File: config.mk
export PLATFORM = asap7
export DESIGN_NAME = mult_div_unit
export DESIGN_NICKNAME = d
export VERILOG_FILES = /design/src/rtl/mult_div_unit.sv
export SDC_FILE = /design/constraint.sdc
export NUM_CORES = 1
export LEC_CHECK = 0
export BUFFER_PORTS_ARGS = -buffer_cell BUFx4_ASAP7_75t_R
export CELL_PAD_IN_SITES_DETAIL_PLACEMENT = 1
export CELL_PAD_IN_SITES_GLOBAL_PLACEMENT = 2
export CORE_UTILIZATION = 36
export CORNER = WC
export CTS_CLUSTER_SIZE = 25
export DETAILED_ROUTE_END_ITERATION = 6
export GPL_TIMING_DRIVEN = 0
export HOLD_SLACK_MARGIN = 3.0
export PLACE_DENSITY = 0.81
export RECOVER_POWER = 50
export REMOVE_ABC_BUFFERS = 1
export SETUP_SLACK_MARGIN = 10.0
export SLEW_MARGIN = 20
export SYNTH_ARGS = -nofsm -noshare
export SYNTH_HDL_FRONTEND = slang
export SYNTH_SLANG_ARGS = --single-unit
File: constraint.sdc
# times in ps, capacitances in fF
create_clock -name clk -period 1162 [get_ports clk]
set_input_delay 116.2 -clock clk [delete_from_list [all_inputs] [get_ports clk]]
set_output_delay 116.2 -clock clk [all_outputs]
set_load 1 [all_outputs]
File: src/rtl/mult_div_unit.sv
// mult_div_unit: iterative signed multiply / divide unit.
//   Multiply uses radix-2 Booth recoding, and divide uses restoring division
//   on magnitudes. Each takes CYCLES iterations plus one result cycle.
//   Division by zero skips the iterations and only raises div_zero.
// Ports:
//   clk          rising-edge clock
//   reset        asynchronous, active-low reset
//   start        one-cycle request, sampled only in IDLE
//   op           0 = signed multiply, 1 = signed divide
//   a_in, b_in   multiplicand/dividend and multiplier/divisor
//   busy         operation in flight (MULT, DIV or FIN)
//   done         one-cycle pulse; hi_out/lo_out are valid from this cycle
//   div_zero     divide by zero; held until the next accepted start
//   hi_out       mult: product high word, div: remainder
//   lo_out       mult: product low word,  div: quotient
module mult_div_unit #(
    parameter int WIDTH  = 32,
    parameter int CYCLES = 32
) (
    input  logic             clk,
    input  logic             reset,
    input  logic             start,
    input  logic             op,
    input  logic [WIDTH-1:0] a_in,
    input  logic [WIDTH-1:0] b_in,
    output logic             busy,
    output logic             done,
    output logic             div_zero,
    output logic [WIDTH-1:0] hi_out,
    output logic [WIDTH-1:0] lo_out
);
    localparam int CW = $clog2(CYCLES);

    typedef enum logic [1:0] {IDLE, MULT, DIV, FIN} state_t;

    state_t            state;
    logic [CW-1:0]     cnt;
    logic              op_q;
    logic              a_neg;
    logic              b_neg;
    logic              dz_pend;

    // The Booth accumulator is one bit wider than the operands.
    // This keeps the multiplicand -2^(WIDTH-1) exact when it is added or
    // subtracted.
    logic signed [WIDTH:0] mcand;
    logic signed [WIDTH:0] acc;
    logic [WIDTH-1:0]      mq;
    logic                  q_m1;

    // Restoring divider.
    // quo starts as |dividend| and shifts its bits out into rem.
    logic [WIDTH-1:0] dvs;
    logic [WIDTH-1:0] rem;
    logic [WIDTH-1:0] quo;

    function automatic logic [WIDTH-1:0] cond_neg(input logic [WIDTH-1:0] x,
                                                  input logic neg);
        return neg ? (~x + 1'b1) : x;
    endfunction

    function automatic logic [WIDTH-1:0] abs_val(input logic [WIDTH-1:0] x);
        return cond_neg(x, x[WIDTH-1]);
    endfunction

    // Booth add/subtract for the current recoding pair {q0, q-1}
    logic signed [WIDTH:0] acc_sum;
    always_comb begin
        acc_sum = acc;
        case ({mq[0], q_m1})
            2'b01:   acc_sum = acc + mcand;
            2'b10:   acc_sum = acc - mcand;
            default: acc_sum = acc;
        endcase
    end

    // Trial subtraction.
    // rem < dvs always holds, so shifted fits in WIDTH+1 bits.
    // The difference fits in WIDTH bits whenever it is kept.
    logic [WIDTH:0]   shifted;
    logic             rem_ge;
    logic [WIDTH-1:0] rem_diff;
    always_comb begin
        shifted  = {rem, quo[WIDTH-1]};
        rem_ge   = (shifted >= {1'b0, dvs});
        rem_diff = shifted[WIDTH-1:0] - dvs;
    end

    always_ff @(posedge clk or negedge reset) begin
        if (!reset) begin
            state    <= IDLE;
            cnt      <= '0;
            op_q     <= 1'b0;
            a_neg    <= 1'b0;
            b_neg    <= 1'b0;
            dz_pend  <= 1'b0;
            mcand    <= '0;
            acc      <= '0;
            mq       <= '0;
            q_m1     <= 1'b0;
            dvs      <= '0;
            rem      <= '0;
            quo      <= '0;
            busy     <= 1'b0;
            done     <= 1'b0;
            div_zero <= 1'b0;
            hi_out   <= '0;
            lo_out   <= '0;
        end else begin
            done <= 1'b0;
            case (state)
                IDLE: begin
                    if (start) begin
                        op_q     <= op;
                        a_neg    <= a_in[WIDTH-1];
                        b_neg    <= b_in[WIDTH-1];
                        dz_pend  <= op && (b_in == '0);
                        div_zero <= 1'b0;
                        busy     <= 1'b1;
                        cnt      <= CW'(CYCLES - 1);
                        mcand    <= {a_in[WIDTH-1], a_in};
                        acc      <= '0;
                        mq       <= b_in;
                        q_m1     <= 1'b0;
                        dvs      <= abs_val(b_in);
                        rem      <= '0;
                        quo      <= abs_val(a_in);
                        if (!op)
                            state <= MULT;
                        else if (b_in != '0)
                            state <= DIV;
                        else
                            state <= FIN;
                    end
                end
                MULT: begin
                    acc  <= acc_sum >>> 1;
                    mq   <= {acc_sum[0], mq[WIDTH-1:1]};
                    q_m1 <= mq[0];
                    if (cnt == '0)
                        state <= FIN;
                    else
                        cnt <= cnt - 1'b1;
                end
                DIV: begin
                    rem <= rem_ge ? rem_diff : shifted[WIDTH-1:0];
                    quo <= {quo[WIDTH-2:0], rem_ge};
                    if (cnt == '0)
                        state <= FIN;
                    else
                        cnt <= cnt - 1'b1;
                end
                FIN: begin
                    done  <= 1'b1;
                    busy  <= 1'b0;
                    state <= IDLE;
                    if (dz_pend) begin
                        div_zero <= 1'b1;
                    end else if (op_q) begin
                        // Divide result: the quotient sign comes from the
                        // operand signs, the remainder sign from the dividend.
                        lo_out <= cond_neg(quo, a_neg ^ b_neg);
                        hi_out <= cond_neg(rem, a_neg);
                    end else begin
                        hi_out <= acc[WIDTH-1:0];
                        lo_out <= mq;
                    end
                end
                default: state <= IDLE;
            endcase
        end
    end

endmodule

==> metrics.txt <==
total track usage=between 10% and 20%; GPL Wtd Cong=about 0.57; area of the multi-input gates=197 um^2; crit path max-delay cell type=DFFASRHQNx1; post-layout instance area=between 300 and 400 um^2; mapped cell area=325 um^2; Max Fclk=about 1000 MHz; complex-gate fraction of the synthesized area=roughly 28%; fillers=5387; status=finished with violations; M4 Use GR=around 1.6%; Final min period=a little under 1000 ps; pwr/cell area=approximately 6200 nW/um^2; Pleak=3790 nW; yosys warns=1; CTS root buf=BUFx8; Die Wd=about 32 um; I/O pin cnt=135; area leader, netlist=DFFASRHQNx1; Fin. Hold Viols=0; clock buffer count from CTS=20; unique cell type count in the Yosys netlist=44; Final nets=between 2k and 3k; global-route congestion overflow total=0; Adder-Cell Fraction of Synth Area=under 10%; average instance area after synthesis=0.132 um^2; Routed Antenna Nets=0; DRC errors left=0; Worst-Margin Slew=551 ps; simple logic cell fraction of the synthesized area=between 10% and 20%; XOR/XNOR Fraction of Synth Area=between 10% and 20%; vias in the first global route=between 20k and 25k; TritonRoute pass-1 iters=4; maximum VDD drop=between 1.5 and 2 mV; CTS tree=built; worst endpoint required time=roughly 1300 ps; crit path kind=reg -> reg; slowest stage delay, CP=between 100 and 150 ps; Post-DP HPWL=a little over 7 mm; Top Usage Layer GRT=M2; asr flop ratio synth=100%; GR Util M3=a little over a fifth; DRT iter0 DRCs=about 530; sequential-to-total area share from yosys stat=between 30% and 40%; critical path peak fanout=12; clk buf depth=3; Detailed Route WL=9.16 mm; startpoint types=flop; final cycle utilization of the critical path=a little under nine tenths; clk sink count=270; Clk pin slew, worst setup/hold paths=around 24 ps; die height=between 30 and 40 um; failing checks=slew limit; largest family of logic cells by synthesized area=compound AO/OA/AOI/OAI gates; Storage cell area=around 100 um^2; Hold Crit Class=in -> reg; Post-Synthesis Cells=between 2k and 2.5k; Layout area overhead=12.5%; H-tree depth=1; Most used DFF post-synth=DFFASRHQNx1; # resized after CTS=0; n_diodes=0; Slew HR=-72.1%; vias per inst=about 8.2; RSZ-0062 raised after global routing=no; DIE AREA=between 1000 and 1500 um^2; largest net degree at the start of global routing=75; global-route wire length before repair=~14 mm; Clock Skews=between 15 and 20 ps; Routed WL per cell=a little under 3 um; top cells by area, synth=DFFASRHQNx1 (32%), XNOR2x2 (9.0%), AO21x1 (5.1%); Final Slew Violations=270; worst skew pair latency=between 100 and 150 ps; synthesis-stage register bit count=270; Cell Chain, Critical Path=AND4x1 -> AND4x1 -> BUFx4f -> BUFx4f -> AO31x2 -> XOR2x2 -> XNOR2x2 -> OR3x1 -> OR3x1 -> AO21x1 -> OA211x2 -> XOR2x2 -> AND3x1 -> AO21x1; DP Area=358 um^2; grt M2 use=between 20% and 30%; fin util=between 40% and 50%; pre-CTS setup slack=119 ps; Starting Density=approximately 36%; Core Area=890 um^2; share of layout cells above drive strength 1=a little over a third; top-area cell type share of the netlist area=between 30% and 40%; setup ws final=171 ps; Arr. time, crit path=around 1100 ps; DR vias=between 20k and 30k; Hold WS=roughly 26 ps; I/O Buffers=approximately 130; row cnt=110; crit end category=flop; Fin Setup TNS=0 ps; MaxCap Viol Count=0; endpoints failing setup=0
-- timing repair --
action / 4_1_cts / 5_1_grt
hold endpoints to repair: 27 / 0
hold buffers: 2 / 0
setup buffers: 0 / 0
-- kinds of logic after synthesis --
kind of cell	Yosys count
buffers and inverters	438
other	1
xor gates and xnor gates	235
and+or+nand+nor	689
DFF	270
AOI/OAI and AO/OA	786
adders and majority gates	43
-- registers in the layout (all words and copies together), names as in the netlist, 2 cells and up --
register,cells
state,2
acc,32
quo,32
cnt,5
lo_out,32
dvs,32
mcand,31
hi_out,32
mq,32
rem,32
-- placed cells by master (no fill, tap or decap), types with 24 or more instances in the layout --
cell	count
AO32x1	64
OR2x2	68
AND4x1	39
AOI21x1	101
OR3x1	109
XNOR2x2	182
BUFx6f	24
AND2x2	104
BUFx4	133
TIEHIx1	270
NOR2x1	54
OAI21x1	86
DFFASRHQNx1	270
AO221x1	24
XOR2x2	49
NAND2x1	163
BUFx4f	61
MAJx2	41
OA211x2	96
OR4x1	25
OA21x2	138
AND3x1	83
AO21x1	187
INVx1	213
-- area by class of cell --
cell class | instances | share of cell area (%)
Clock buffer | 28 | 2.00
Clock inverter | 8 | 0.363
Inverter | 217 | 2.63
Multi-Input combinational cell | 1753 | 53.9
Sequential cell | 270 | 28.0
Tap cell | 276 | 2.20
Tie cell | 270 | 3.23
Timing Repair Buffer | 247 | 7.69
-- synthesized netlist by cell type, types with 7 or more instances --
cell,count
AOI21x1,101
XOR2x2,49
AND2x2,104
AOI211x1,12
AND3x1,83
BUFx2,221
XNOR2x2,182
NOR2x1,54
AO221x1,24
NOR3x1,8
OR4x1,25
NAND3x1,7
AO21x1,189
DFFASRHQNx1,270
OA21x2,138
AND5x1,18
MAJx2,41
OR3x1,109
AO32x1,64
NAND2x1,163
INVx1,215
OAI22x1,13
AND4x1,39
OR2x2,68
OA222x2,18
OA211x2,96
AO22x1,11
AO211x2,8
OAI21x1,86
-- per-stage QoR --
stage | instances | power, W
floorplan | 2510 | 0.00176
global placement | 2920 | 0.00202
detailed placement | 3031 | 0.00208
CTS | 3069 | 0.00228
global route | 3069 | 0.00236
finish | 3069 | 0.00228
-- layer usage --
layer | vias to the layer above | wire length (um)
M1 | 8965 | -
M4 | 129 | 748
M2 | 14800 | 3550
M7 | - | 0
M6 | 0 | 0
M3 | 1382 | 4610
M5 | 0 | 247
-- worst max-delay path: cells and delay by family, from the launching register on --
family                 cells  cell delay (ps)
AND/OR/NAND/NOR            5              383
flip-flops                 1              140
AO/OA/AOI/OAI              4              153
XOR/XNOR                   3              169
buffers and inverters      2              102
-- worst paths after layout --
kind	from	endpoint	slack, ps	cells after the start
worst max-delay path	mcand[6]	acc[31]	171	14
worst min-delay path	op	state[1]	26	3
worst max register to register	mcand[6]	acc[31]	171	14
worst min register to register	lo_out[16]	lo_out[16]	83	1
max in group asynchronous	reset	mcand[11]	563	4
min in group asynchronous	reset	dvs[15]	35	3
-- power by group --
group	internal, W	total [W]	switching (W)
Clock	0.000107	0.000196	0.0000894
Sequential	0.000378	0.000541	0.000163
Combinational	0.000828	0.00154	0.000711
Note: power is estimated with default switching activity, not from simulation.
